===== config.mk =====
export PLATFORM = asap7
export DESIGN_NAME = ks_wide_add_seq
export DESIGN_NICKNAME = d
export VERILOG_FILES = /design/src/rtl/ks_pkg.sv /design/src/rtl/ks_wide_add_seq_kogge_stone.sv /design/src/rtl/ks_wide_add_seq.sv
export SDC_FILE = /design/constraint.sdc
export NUM_CORES = 1
export LEC_CHECK = 0
export BUFFER_PORTS_ARGS = -buffer_cell BUFx2_ASAP7_75t_R
export CORE_AREA = 1 1 22.7 22.9
export CORNER = BC
export CTS_CLUSTER_DIAMETER = 8
export DETAILED_ROUTE_END_ITERATION = 16
export DIE_AREA = 0 0 23.7 23.9
export GPL_TIMING_DRIVEN = 0
export SLEW_MARGIN = 20
export SYNTH_ARGS = -nofsm -noshare
export SYNTH_HDL_FRONTEND = slang
export SYNTH_SLANG_ARGS = --single-unit

===== constraint.sdc =====
# times in ps, capacitances in fF
create_clock -name clk -period 340 [get_ports clk]
set_input_delay 34 -clock clk [delete_from_list [all_inputs] [get_ports clk]]
set_output_delay 34 -clock clk [all_outputs]
set_load 2 [all_outputs]

===== src/rtl/ks_pkg.sv =====
// Shared definitions for the wide-add sequencer.
//   LIMB_W    : width of one limb, matching the 16-bit prefix adder
//   ks_state_t: sequencer states (IDLE -> RUN -> DONE -> IDLE)
//   idx_width : limb index counter width, never less than 1 bit
package ks_pkg;

    localparam int LIMB_W = 16;

    typedef enum logic [1:0] {
        IDLE = 2'd0,
        RUN  = 2'd1,
        DONE = 2'd2
    } ks_state_t;

    function automatic int idx_width(input int n);
        return (n > 1) ? $clog2(n) : 1;
    endfunction

endpackage


===== src/rtl/ks_wide_add_seq_kogge_stone.sv =====
// KoggeStone: 16-bit parallel-prefix adder, purely combinational.
//   A, B : addends
//   Cin  : carry-in
//   S    : sum
//   Cout : carry out of bit 15
module KoggeStone
    import ks_pkg::*;
(
    input  logic [LIMB_W-1:0] A,
    input  logic [LIMB_W-1:0] B,
    input  logic              Cin,
    output logic [LIMB_W-1:0] S,
    output logic              Cout
);
    localparam int LVLS = $clog2(LIMB_W);

    // w_g[k][i]/w_p[k][i]: group generate/propagate over bits
    // [i : i-2^k+1] (clipped at bit 0) after k prefix levels.
    logic [LVLS:0][LIMB_W-1:0] w_g;
    logic [LVLS:0][LIMB_W-1:0] w_p;
    logic [LIMB_W:0]           w_c;

    assign w_g[0] = A & B;
    assign w_p[0] = A ^ B;

    for (genvar k = 0; k < LVLS; k++) begin : g_lvl
        for (genvar i = 0; i < LIMB_W; i++) begin : g_bit
            if (i >= (1 << k)) begin : g_merge
                assign w_g[k+1][i] = w_g[k][i] | (w_p[k][i] & w_g[k][i-(1<<k)]);
                assign w_p[k+1][i] = w_p[k][i] & w_p[k][i-(1<<k)];
            end else begin : g_pass
                assign w_g[k+1][i] = w_g[k][i];
                assign w_p[k+1][i] = w_p[k][i];
            end
        end
    end

    // Fold Cin in after the tree: carry into bit i+1 is G[i:0] | P[i:0]&Cin.
    assign w_c[0] = Cin;
    for (genvar i = 0; i < LIMB_W; i++) begin : g_carry
        assign w_c[i+1] = w_g[LVLS][i] | (w_p[LVLS][i] & Cin);
    end

    assign S    = w_p[0] ^ w_c[LIMB_W-1:0];
    assign Cout = w_c[LIMB_W];

endmodule


===== src/rtl/ks_wide_add_seq.sv =====
// ks_wide_add_seq: NLIMBS*16-bit add on a single shared 16-bit KoggeStone
// adder, one limb per cycle, LSB limb first, carry chained through r_carry.
//   clk, rst_n           : clock, asynchronous active-low reset
//   in_valid/in_ready    : operand handshake (ready only in IDLE)
//   in_a, in_b, in_cin   : operands and limb-0 carry-in
//   in_sub               : subtract select, only with KS_SEQ_SUB_EN defined
//   out_valid/out_ready  : result handshake (valid only in DONE)
//   out_sum, out_cout    : result and carry out of the top limb
// Optional feature macro: KS_SEQ_SUB_EN (adds in_sub, A-B via ~B + 1).
module ks_wide_add_seq
    import ks_pkg::*;
#(
    parameter int NLIMBS = 4
) (
    input  logic                     clk,
    input  logic                     rst_n,
    input  logic                     in_valid,
    output logic                     in_ready,
    input  logic [NLIMBS*LIMB_W-1:0] in_a,
    input  logic [NLIMBS*LIMB_W-1:0] in_b,
    input  logic                     in_cin,
`ifdef KS_SEQ_SUB_EN
    input  logic                     in_sub,
`endif
    output logic                     out_valid,
    input  logic                     out_ready,
    output logic [NLIMBS*LIMB_W-1:0] out_sum,
    output logic                     out_cout
);
    localparam int W     = NLIMBS * LIMB_W;
    localparam int IDX_W = idx_width(NLIMBS);

    ks_state_t         r_state, w_next;
    logic [IDX_W-1:0]  r_idx;
    logic [W-1:0]      r_a, r_b, r_sum;
    logic              r_carry, r_cout;
    logic              w_last;
    logic [LIMB_W-1:0] w_a_limb, w_b_raw, w_b_limb, w_s;
    logic              w_cout;

    assign w_last   = (r_idx == IDX_W'(NLIMBS - 1));
    assign w_a_limb = r_a[r_idx*LIMB_W +: LIMB_W];
    assign w_b_raw  = r_b[r_idx*LIMB_W +: LIMB_W];

`ifdef KS_SEQ_SUB_EN
    logic r_sub;
    // Subtract as A + ~B + 1; the +1 enters via the limb-0 carry at capture.
    assign w_b_limb = r_sub ? ~w_b_raw : w_b_raw;
`else
    assign w_b_limb = w_b_raw;
`endif

    KoggeStone u_ks (
        .A    (w_a_limb),
        .B    (w_b_limb),
        .Cin  (r_carry),
        .S    (w_s),
        .Cout (w_cout)
    );

    always_ff @(posedge clk or negedge rst_n) begin
        if (!rst_n) r_state <= IDLE;
        else        r_state <= w_next;
    end

    always_comb begin
        w_next    = r_state;
        in_ready  = 1'b0;
        out_valid = 1'b0;
        case (r_state)
            IDLE: begin
                in_ready = 1'b1;
                if (in_valid) w_next = RUN;
            end
            RUN: begin
                if (w_last) w_next = DONE;
            end
            DONE: begin
                out_valid = 1'b1;
                if (out_ready) w_next = IDLE;
            end
            default: w_next = IDLE;
        endcase
    end

    always_ff @(posedge clk or negedge rst_n) begin
        if (!rst_n) begin
            r_idx   <= '0;
            r_a     <= '0;
            r_b     <= '0;
            r_carry <= 1'b0;
            r_sum   <= '0;
            r_cout  <= 1'b0;
`ifdef KS_SEQ_SUB_EN
            r_sub   <= 1'b0;
`endif
        end else begin
            case (r_state)
                IDLE: begin
                    if (in_valid) begin
                        r_a   <= in_a;
                        r_b   <= in_b;
                        r_idx <= '0;
`ifdef KS_SEQ_SUB_EN
                        r_sub   <= in_sub;
                        r_carry <= in_sub | in_cin;
`else
                        r_carry <= in_cin;
`endif
                    end
                end
                RUN: begin
                    r_sum[r_idx*LIMB_W +: LIMB_W] <= w_s;
                    r_carry <= w_cout;
                    if (w_last) begin
                        r_cout <= w_cout;
                        r_idx  <= '0;
                    end else begin
                        r_idx <= r_idx + 1'b1;
                    end
                end
                default: ;
            endcase
        end
    end

    assign out_sum  = r_sum;
    assign out_cout = r_cout;

endmodule


==> results of run 1 <==
## path summary, 6_finish.rpt
check                                     start                      end
setup / recovery           r_idx[0]$_DFFE_PN0P_  out_sum[45]$_DFFE_PN0P_
hold / removal                         in_b[36]      r_b[36]$_DFFE_PN0P_
setup reg to reg           r_idx[0]$_DFFE_PN0P_  out_sum[45]$_DFFE_PN0P_
hold reg to reg             r_a[62]$_DFFE_PN0P_      r_a[62]$_DFFE_PN0P_
max in group asynchronous                 rst_n  out_sum[58]$_DFFE_PN0P_
min in group asynchronous                 rst_n      r_a[33]$_DFFE_PN0P_
## routing by layer
| metal | up-vias | track usage (%) | wire, µm |
|---|---|---|---|
| M1 | 4867 | - | - |
| M2 | 7224 | 22.38 | 1764 |
| M3 | 724 | 19.75 | 2280 |
| M4 | 108 | 2.626 | 357 |
| M5 | 0 | 2.409 | 128 |
| M6 | 0 | 0 | 0 |
| M7 | - | 0 | 0 |
## metrics by stage
step | cell area, µm² | hold WS, ps
4_1_cts | 217.6 | 0.3538
2_1_floorplan | 171.8 | 17.10
3_3_place_gp | 191.0 | 47.50
5_1_grt | 221.3 | -1.083
6_report | 221.3 | 3.739
3_5_place_dp | 192.0 | 47.69
## flip-flops by register name (all words and copies together), names as in the netlist
signal / cells
out_sum: 64
r_b: 64
r_idx: 2
out_cout: 1
r_state: 2
r_carry: 1
r_a: 64
## power groups by stage
stage / Sequential [µW] / Clock, µW / Combinational [µW]
floorplan: 1830 / 0 / 3890
global placement: 1900 / 0 / 4610
detailed placement: 1890 / 0 / 4640
CTS: 1880 / 931 / 4710
global route: 1900 / 962 / 4950
finish: 1880 / 923 / 4720
## what timing repair did
item,in CTS,in global routing
endpoints found under the hold margin,202,47
endpoints found under the setup margin,0,4
gates resized for setup,0,3
setup buffers,0,1
hold buffers,237,47
## cell families after synthesis
kind of cell             Yosys count
AO/OA/AOI/OAI                    344
flip-flops                       198
other                              1
XOR/XNOR                          21
AND/OR/NAND/NOR                  355
adder cells (fa/ha/maj)           11
buffers and inverters            178
## worst reg2reg max path, stage delays in order, from the launching register on
cell and delay (ps):
DFFASRHQNx1_ASAP7_75t_R 46, BUFx6f_ASAP7_75t_R 20, BUFx12f_ASAP7_75t_R 18, NAND2x1_ASAP7_75t_R 8
OA211x2_ASAP7_75t_R 27, OR2x2_ASAP7_75t_R 19, INVx1_ASAP7_75t_R 11, FAx1_ASAP7_75t_R 20
INVx1_ASAP7_75t_R 10, MAJx2_ASAP7_75t_R 19, AO211x2_ASAP7_75t_R 23, AO21x1_ASAP7_75t_R 19
AO211x2_ASAP7_75t_R 26, AND3x4_ASAP7_75t_R 24, OA31x2_ASAP7_75t_R 23
## cell type report
class	count	area (µm²)	share of cell area (%)
multi-input combinational	731	77.32	34.95
inverter	112	4.943	2.234
clock inverter	14	2.829	1.278
timing repair buffer	487	36.30	16.41
sequential	198	75.06	33.92
tap	160	4.666	2.109
clock buffer	18	5.482	2.478
buffer	66	5.992	2.708
tie	198	8.661	3.914
## placed cells by master, fill, tap and decap left out, types with 6 or more instances in the layout
master	count
DFFASRHQNx1_ASAP7_75t_R	198
AO21x1_ASAP7_75t_R	155
NOR2x1_ASAP7_75t_R	114
NAND2x1_ASAP7_75t_R	105
AO22x1_ASAP7_75t_R	7
AND3x1_ASAP7_75t_R	6
AOI21x1_ASAP7_75t_R	11
AO221x1_ASAP7_75t_R	6
INVx1_ASAP7_75t_R	110
BUFx2_ASAP7_75t_R	529
OAI21x1_ASAP7_75t_R	11
OA21x2_ASAP7_75t_R	47
AOI22x1_ASAP7_75t_R	8
TIEHIx1_ASAP7_75t_R	198
BUFx16f_ASAP7_75t_R	19
XNOR2x2_ASAP7_75t_R	7
OR2x2_ASAP7_75t_R	21
AO211x2_ASAP7_75t_R	32
OR3x1_ASAP7_75t_R	7
BUFx3_ASAP7_75t_R	9
MAJx2_ASAP7_75t_R	10
AOI211x1_ASAP7_75t_R	10
XOR2x2_ASAP7_75t_R	9
OA211x2_ASAP7_75t_R	36
AND2x2_ASAP7_75t_R	90
==> results summary, run 1 <==
The flow ran to the end, and the final reports show no timing, DRC or antenna violations. The most common cell in the synthesized netlist is DFFASRHQNx1_ASAP7_75t_R. The worst setup path is launched from a flip-flop. The number of distinct library cells after synthesis is 47.

The setup TNS after final layout is 0 ps. The utilization of the core after routing is 47.30%. The number of global-route vias before repair is approximately 12000. In this run the worst path has a maximum fanout of 10. The worst reg2reg path depth came out at 14. After synthesis, the most frequently instantiated cells are DFFASRHQNx1_ASAP7_75t_R (198), AO21x1_ASAP7_75t_R (155), NOR2x1_ASAP7_75t_R (114). The maximum root-to-sink buffer count is 2.

The count of vias placed by the detailed router came out at between 10000 and 15000. In this run the tightest slew margin relative to its limit is a little under three fifths. Before CTS, the worst setup slack after placement is approximately 8.8 ps. Counting the fill cells in the layout gives 2312.

The I/O pin count is 200. TritonCTS created 17 clock buffers. The critical path class is flip-flop to flip-flop. The total net switching power came out at 3221 µW. The starting DRC count in detailed routing came out at between 300 and 400. In the post-synthesis netlist, the biggest area contributors are DFFASRHQNx1_ASAP7_75t_R (46%), AO21x1_ASAP7_75t_R (8.3%), NOR2x1_ASAP7_75t_R (6.1%), NAND2x1_ASAP7_75t_R (5.6%), AND2x2_ASAP7_75t_R (4.8%). The clock period minus final worst setup slack came out at ~330 ps. The clock latency on the worst-skew pair came out at 68 ps. The first-pass GRT wire length came out at between 6000 and 7000 µm.

Setup violations remaining at the end of the flow were counted as 0. The xor/xnor cell area share of the yosys netlist is between 2 and 2.5%. The synthesized design contains 198 register bits. The remaining antenna violation count is 0. STA classifies the critical path endpoint as a flip-flop. The worst clock skew is between 10 and 15 ps. Counting buffers and inverters, the worst setup path is 14 cells deep. At the worst endpoint, the required time is a little under 400 ps. The global router's overall resource usage came out at under 10%. The number of vias per cell is roughly 6.5. The async set-reset flop share out of synthesis is between 90% and 100%. Static timing analysis puts the maximum clock frequency at 3023 MHz. The post-route worst setup slack came out at approximately 9.2 ps. CTS placed an instance of BUFx8_ASAP7_75t_R at the clock tree root.

The initial core utilization came out at roughly a third. After global routing the overflow that remains totals 0. Per report_power, the combinational group accounts for between 60% and 70% of the total. The final hold violation count was 0.

The cell count after synthesis came out at approximately 1100. By area, the combinational part of the netlist is dominated by compound AO/OA/AOI/OAI gates. The number of pins exceeding their max-slew limit in the final report is 0. The tightest min-delay check is of the input pin to flip-flop type.

The worst-margin pin slew is approximately 140 ps. The worst hold path passes through 4 cells. Detailed placement ended at an HPWL of roughly 3400 µm. Input and output buffers added on the ports amount to just under 200. At the worst endpoint, the arrival time is between 300 and 400 ps. The overall power of the completed layout is ~7500 µW.

The depth of the CTS H-tree came out at 4. Among all stages on the critical path, the largest delay is contributed by DFFASRHQNx1_ASAP7_75t_R. The CTS sink count came out at 198. The fraction of the mapped netlist area in simple logic gates came out at between 10% and 20%. For this run, the number of Yosys warnings is 1. The number of buffers and inverters on the critical path is 4. The pin count of the biggest net entering global routing came out at 74.

The power density normalized to cell area came out at 33980 nW/µm². The most used flip-flop cell after synthesis is DFFASRHQNx1_ASAP7_75t_R. Dividing the synthesized area by the synthesized cell count gives 0.1473 µm². The cell area after technology mapping came out at approximately 160 µm². Summed over all layers, the routed wires come to approximately 4500 µm. The first-pass iteration count of the detailed router came out at 4. The final layout net count came out at 1945.

The internal portion of total power came out at 4298 µW. The family with the most delay on the worst path is compound AO/OA/AOI/OAI gates. The number of placed instances, taps included is ~1700. The height of the chip came out at ~24 µm. The wire length per cell after detailed routing came out at roughly 2.3 µm. In this run the horizontal extent of the chip is approximately 24 µm. Net switching is 42.84% of the power.

The die covers 566.4 µm². Summing the areas of all compound-gate instances in the mapped netlist gives 24.92% of the synthesized area. The TritonCTS clock tree is done. The signal on the critical path passes through BUFx6f, BUFx12f, NAND2x1, OA211x2, OR2x2, INVx1, FAx1, INVx1, MAJx2, AO211x2, AO21x1, AO211x2, AND3x4, OA31x2. The max-cap violation count is 0.

The post-route netlist has between 40% and 50% of its cells at a drive strength greater than 1. The share of the yosys chip area belonging to registers came out at between 40% and 50%. The clock slew seen by the registers of the worst setup and hold paths is 12 ps.

The static power due to leakage came out at 0.1110 µW. The part of the power in the clock network came out at approximately an eighth. The DRC violation count after routing came out at 0. The number of inserted diodes is 0. The share of the synthesized area in the top cell type came out at ~46%. In this run the standard cell core region covers 467.7 µm². The fraction of the cycle the final worst path needs came out at 97.28%. The proportion of power drawn by flip-flops and latches is between 20% and 30%. The final weighted congestion in routability-driven placement is 0.5773. For flop-to-flop paths, the worst setup slack is approximately 9 ps. On the worst path, the slowest cell contributes a delay of ~46 ps. The synthesized-area fraction occupied by adder cells came out at 0.9291%. The maximum vdd ir drop came out at approximately 13000 µV. The post-synthesis to final-layout area growth is 35.56%. The number of non-filler instances in the completed layout is between 1500 and 2000.

The top cell type by total area after synthesis is DFFASRHQNx1_ASAP7_75t_R. The floorplan row count is 80. Setup repair after global routing left no endpoint under its margin.
Note: power is estimated with default switching activity, not from simulation.
==> run 2: changes to the inputs <==
- PLACE_DENSITY: default -> 0.66
==> results summary, run 2 (synthesis results as in run 1) <==
The clock slew seen by the registers of the worst setup and hold paths is 14 ps (about the same). The worst register-to-register path begins at r_idx[1]$_DFFE_PN0P_. The worst hold path terminates at r_a[49]$_DFFE_PN0P_. The height of the chip is 23.90 µm (unchanged). The count of final setup violators is 0 (unchanged).

The critical path class is flip-flop to flip-flop. The max-cap violation count came out at 0 (unchanged). The setup TNS after final layout came out at 0 ps (unchanged).

In this run the critical register-to-register path is captured at out_sum[15]$_DFFE_PN0P_. The total wire length after detailed routing is 4491 µm (-0.88%). The worst reg2reg path depth came out at 11 (-3). The worst hold path begins at in_a[49].

The initial core utilization came out at 34.89% (unchanged). The count of vias placed by the detailed router was 12990 (+0.51%). The floorplan row count came to 80 (unchanged). The source of the critical timing path is r_idx[1]$_DFFE_PN0P_. The worst-margin pin slew is 129.6 ps (-14.26 ps). TritonCTS built the clock tree. The fraction of the cycle the final worst path needs came out at 96.47% (-0.81 points). The final weighted congestion in routability-driven placement is 0.5698 (-1.3%).

Setup repair after global routing left no endpoint under its margin. The maximum root-to-sink buffer count came to 2 (unchanged). The top cell types in the final layout, fill and taps aside, are BUFx2_ASAP7_75t_R (528), DFFASRHQNx1_ASAP7_75t_R (198), TIEHIx1_ASAP7_75t_R (198), AO21x1_ASAP7_75t_R (155), NOR2x1_ASAP7_75t_R (114).

The maximum clock frequency is 3049 MHz (+0.84%). The largest driver fanout on the critical path is 10 (unchanged). The first-pass iteration count of the detailed router is 4 (unchanged). The number of global-route vias before repair is 12320 (+4.5%). The data required time at the worst endpoint is 385 ps (about the same). The data arrival at the endpoint of the critical path is 373 ps (-3 ps). The share of final-layout standard cells stronger than drive strength 1 is 46.95% (-0.087 points). The clock period minus final worst setup slack came out at 328.0 ps (-2.769 ps).

The die boundary width is 23.70 µm (unchanged). The DRC violation count after routing is 0 (unchanged). The type of the tightest min-delay check is input pin to flip-flop. The final hold violation count was 0 (unchanged).

The cell count of the worst hold path is 4 (unchanged). The number of inserted diodes came out at 0 (unchanged). The I/O pin count is 200 (unchanged). The type of element launching the critical path is a flip-flop. The flow ran to the end, and the final reports show no timing, DRC or antenna violations.

The total CTS buffers came out at 17 (unchanged). The global router's overall resource usage is 9.807% (+0.15 points). The starting DRC count in detailed routing came out at 244 (-20%). The first-pass GRT wire length is 6805 µm (+2.0%). The final layout net count is 1942 (-0.15%). The pin count of the biggest net entering global routing came to 64 (-14%).

Clock tree synthesis selected as its root buffer the cell BUFx8_ASAP7_75t_R. The leading cell type in the layout, fill and taps excluded is BUFx2_ASAP7_75t_R. The post-DP HPWL is 3381 µm (-0.47%). The wire length per cell after detailed routing came out at 2.267 µm (-0.73%). The post-synthesis to final-layout area growth came to 35.55% (about the same). The internal reg-to-reg setup slack came out at 12 ps (+3 ps). The worst clock skew came out at 7.638 ps (-3.126 ps). The depth of the CTS H-tree came out at 4 (unchanged).

The number of pins exceeding their max-slew limit in the final report came out at 0 (unchanged). STA classifies the critical path endpoint as a flip-flop. The total die area was 566.4 µm² (unchanged). The number of buffers added on ports came out at 199 (unchanged). The standard cell core area came out at 467.7 µm² (unchanged). The remaining max-slew budget at the tightest pin is 59.50% (+4.5 points). The clock latency on the worst-skew pair came out at 65 ps (-3 ps). The CTS sink count is 198 (unchanged).

The remaining global-route overflow is 0 (unchanged). The remaining antenna violation count is 0 (unchanged). The number of vias per cell came out at 6.557 (+0.66%). The utilization of the core after routing is 47.30% (about the same).
run 2: how the worst max path moves through the flow:
stage	end	depth (start not counted)
final	out_sum[15]$_DFFE_PN0P_	11
after floorplan	out_sum[13]$_DFFE_PN0P_	14
after global placement	out_sum[29]$_DFFE_PN0P_	14
after global routing	out_sum[45]$_DFFE_PN0P_	14
after detailed placement	out_sum[45]$_DFFE_PN0P_	14
after CTS	out_sum[45]$_DFFE_PN0P_	14
run 2: what timing repair did:
item	in CTS	in global routing
endpoints found under the setup margin	0	4
resized for setup	0	2
setup buffers	0	0
hold buffers	282	0
hold endpoints to repair	162	0
run 2: cell type report:
type                       count  area (µm²)
clock buffer                  19       5.613
buffer                        66       5.963
fill                        2245       246.5
tap                          160       4.666
clock inverter                13       2.945
multi-input combinational    731       77.32
inverter                     112       4.943
tie                          198       8.661
timing repair buffer         484       36.07
sequential                   198       75.06
run 2: layer usage:
layer / global-route usage, % / vias up / share of wire [%] / wire length [µm]
M7: 0 / - / 0 / 0
M6: 0 / 0 / 0 / 0
M5: 2.223 / 0 / 2.6 / 119
M4: 3.180 / 105 / 9.8 / 439
M3: 20.32 / 817 / 50 / 2243
M2: 22.13 / 7206 / 38 / 1689
M1: - / 4861 / - / -
run 2: worst max-delay path, cell delays in order, from the launching register on:
cell,delay [ps]
DFFASRHQNx1_ASAP7_75t_R,43
BUFx4f_ASAP7_75t_R,20
INVx2_ASAP7_75t_R,12
BUFx3_ASAP7_75t_R,23
OA211x2_ASAP7_75t_R,32
AO21x2_ASAP7_75t_R,24
XOR2x2_ASAP7_75t_R,33
AND3x1_ASAP7_75t_R,24
AND5x1_ASAP7_75t_R,31
AO21x1_ASAP7_75t_R,17
XNOR2x1_ASAP7_75t_R,22
OA21x2_ASAP7_75t_R,21
run 2: metrics by stage:
stage | worst slack [ps] | cells | instance area (µm²) | hold slack (ps)
2_1_floorplan | 33.22 | 1305 | 171.8 | 17.10
3_3_place_gp | 11.27 | 1664 | 191.0 | 47.55
3_5_place_dp | 12.51 | 1667 | 192.0 | 42.43
4_1_cts | 4.880 | 1981 | 221.1 | 0.0001804
5_1_grt | 4.049 | 1981 | 221.2 | 0.7225
6_report | 12.01 | 1981 | 221.2 | 5.732
Power of run 2 is not shown: default switching activity piles up to over one toggle a cycle in this logic, so the estimate is an artifact.
==> run 3: changes to the inputs <==
- clock period: 340 -> 385 ps (I/O delays scaled with it)
==> results summary, run 3 (synthesis results as in run 1) <==
The flow ran to the end, and the final reports show no timing, DRC or antenna violations. The cell count of the worst hold path is 3 (-1). The I/O pin count came to 200 (unchanged).

The routed length on M2 came out at 1685 µm (-0.24%). The wire length per cell after detailed routing is 2.287 µm (+0.90%). The worst-margin pin slew is 145.0 ps (+15.40 ps).

In this run the clock root is driven by a BUFx8_ASAP7_75t_R. The M4 routed wirelength came out at 418 µm (-4.8%). The M3 routed wirelength is 2202 µm (-1.8%). Leaving out fill and tap cells, the most frequent cell in the layout is BUFx2_ASAP7_75t_R. The CTS sink count came out at 198 (unchanged). Setup repair after global routing left no endpoint under its margin. The data arrival at the endpoint of the critical path was 385 ps (+12 ps).

The type of element launching the critical path is a flip-flop. The post-synthesis to final-layout area growth is 33.38%. The maximum clock frequency came out at 2944 MHz (-3.4%). The data required time at the worst endpoint came out at 430 ps (+45 ps). The height of the chip was 23.90 µm (unchanged).

The worst clock skew is 8.306 ps (+0.6679 ps). The depth of the CTS H-tree came out at 4 (unchanged). The DRC violation count after routing was 0 (unchanged).

The clock slew seen by the registers of the worst setup and hold paths is 13 ps (about the same). The global router's overall resource usage is 9.640% (-0.17 points). The setup TNS after final layout came out at 0 ps (unchanged). The final hold violation count is 0 (unchanged).

The number of buffers added on ports is 199 (unchanged). The remaining antenna violation count is 0 (unchanged). The worst hold path belongs to the class input pin to flip-flop.

The worst reg2reg path depth is 14 (+3). The final layout net count is 1895 (-2.4%). The largest driver fanout on the critical path came to 10 (unchanged).

The standard cell core area came out at 467.7 µm² (unchanged). The number of global-route vias before repair came out at 12000 (-2.6%). The post-DP HPWL was 3381 µm (unchanged). The utilization of the core after routing is 46.54% (-0.76 points). The worst setup path is captured at a flip-flop. The count of vias placed by the detailed router is 12760 (-1.8%). The first-pass GRT wire length is 6673 µm (-1.9%).

The initial core utilization is 34.89% (unchanged). The clock period minus final worst setup slack is 339.6 ps (+11.66 ps). The post-route worst hold slack came out at 4.877 ps (-0.8554 ps). The total die area is 566.4 µm² (unchanged).

The total wire length after detailed routing came out at 4424 µm (-1.5%). The total CTS buffers came out at 17 (unchanged). The remaining max-slew budget at the tightest pin came to 54.69% (-4.8 points). The first-pass iteration count of the detailed router came out at 3 (-1). The total of fill cells in the finished design is 2252 (+0.31%). The final weighted congestion in routability-driven placement was 0.5698 (unchanged). The maximum root-to-sink buffer count is 2 (unchanged). The number of vias per cell came to 6.596 (+0.59%). The number of pins exceeding their max-slew limit in the final report came out at 0 (unchanged).

The count of final setup violators is 0 (unchanged). The clock latency on the worst-skew pair came out at 65 ps (about the same). TritonCTS built the clock tree. The share of final-layout standard cells stronger than drive strength 1 came out at 45.49% (-1.5 points). The floorplan row count was 80 (unchanged). In the layout the commonest cells are BUFx2_ASAP7_75t_R (481), DFFASRHQNx1_ASAP7_75t_R (198), TIEHIx1_ASAP7_75t_R (198), AO21x1_ASAP7_75t_R (155), NOR2x1_ASAP7_75t_R (114). The die boundary width came to 23.70 µm (unchanged). The number of inserted diodes was 0 (unchanged). The starting DRC count in detailed routing came out at 280 (+15%). The fraction of the cycle the final worst path needs is 88.22% (-8.2 points). The pin count of the biggest net entering global routing came to 64 (unchanged). The critical path is of the flip-flop to flip-flop type.

The remaining global-route overflow came out at 0 (unchanged). The max-cap violation count came out at 0 (unchanged).
## run 3: cell count changes in the layout (fill, tap and decap cells not counted), sizes merged
cell	delta
BUF	-47
## run 3: per-stage QoR
stage               std cells  instance area, µm²  setup WS (ps)
detailed placement       1667               192.0          57.51
CTS                      1932               217.5          49.88
global placement         1664               191.0          56.27
floorplan                1305               171.8          78.22
finish                   1934               217.7          45.35
global route             1934               217.7          35.63
## run 3: final cells by class
| cell class | count | area, µm² | area share (%) |
|---|---|---|---|
| repair buffers | 437 | 32.64 | 15.00 |
| clock buffers | 19 | 5.613 | 2.579 |
| plain buffers | 66 | 5.963 | 2.739 |
| well taps | 160 | 4.666 | 2.143 |
| multi-input cells | 731 | 77.20 | 35.46 |
| inverters | 112 | 4.943 | 2.270 |
| flip-flops and latches | 198 | 75.06 | 34.48 |
| clock inverters | 13 | 2.945 | 1.353 |
| tie cells | 198 | 8.661 | 3.978 |
## run 3: worst paths after layout
path / end / start / slack (ps)
worst max-delay path: out_sum[45]$_DFFE_PN0P_ / r_idx[0]$_DFFE_PN0P_ / 45
worst min-delay path: r_b[15]$_DFFE_PN0P_ / in_b[15] / 5
worst max register to register: out_sum[45]$_DFFE_PN0P_ / r_idx[0]$_DFFE_PN0P_ / 45
worst min register to register: r_idx[1]$_DFFE_PN0P_ / r_state[0]$_DFFE_PN0P_ / 44
max in group asynchronous: out_sum[7]$_DFFE_PN0P_ / rst_n / 273
min in group asynchronous: r_b[30]$_DFFE_PN0P_ / rst_n / 10
## run 3: timing repair
item | in CTS | in global routing
hold endpoints to repair | 161 | 2
setup buffers | 0 | 0
hold buffers | 233 | 2
resized for setup | 0 | 0
## run 3: per-layer routing
| metal | part of all wire [%] | GRT usage [%] | vias up |
|---|---|---|---|
| M3 | 50 | 19.77 | 801 |
| M2 | 38 | 22.14 | 7084 |
| M6 | 0 | 0 | 0 |
| M1 | - | - | 4767 |
| M5 | 2.7 | 2.223 | 0 |
| M4 | 9.4 | 2.940 | 104 |
| M7 | 0 | 0 | - |
## run 3: worst max-delay path, cell delays in order, from the launching register on
cell and delay [ps]:
DFFASRHQNx1_ASAP7_75t_R 45, BUFx6f_ASAP7_75t_R 18, BUFx6f_ASAP7_75t_R 16, NAND2x1_ASAP7_75t_R 7, OA211x2_ASAP7_75t_R 27, OR2x2_ASAP7_75t_R 19
INVx1_ASAP7_75t_R 11, FAx1_ASAP7_75t_R 20, INVx1_ASAP7_75t_R 10, MAJx2_ASAP7_75t_R 19, AO211x2_ASAP7_75t_R 23, AO21x1_ASAP7_75t_R 18
AO211x2_ASAP7_75t_R 24, AND3x1_ASAP7_75t_R 30, OA31x2_ASAP7_75t_R 26
Power of run 3 is left out for the same reason.
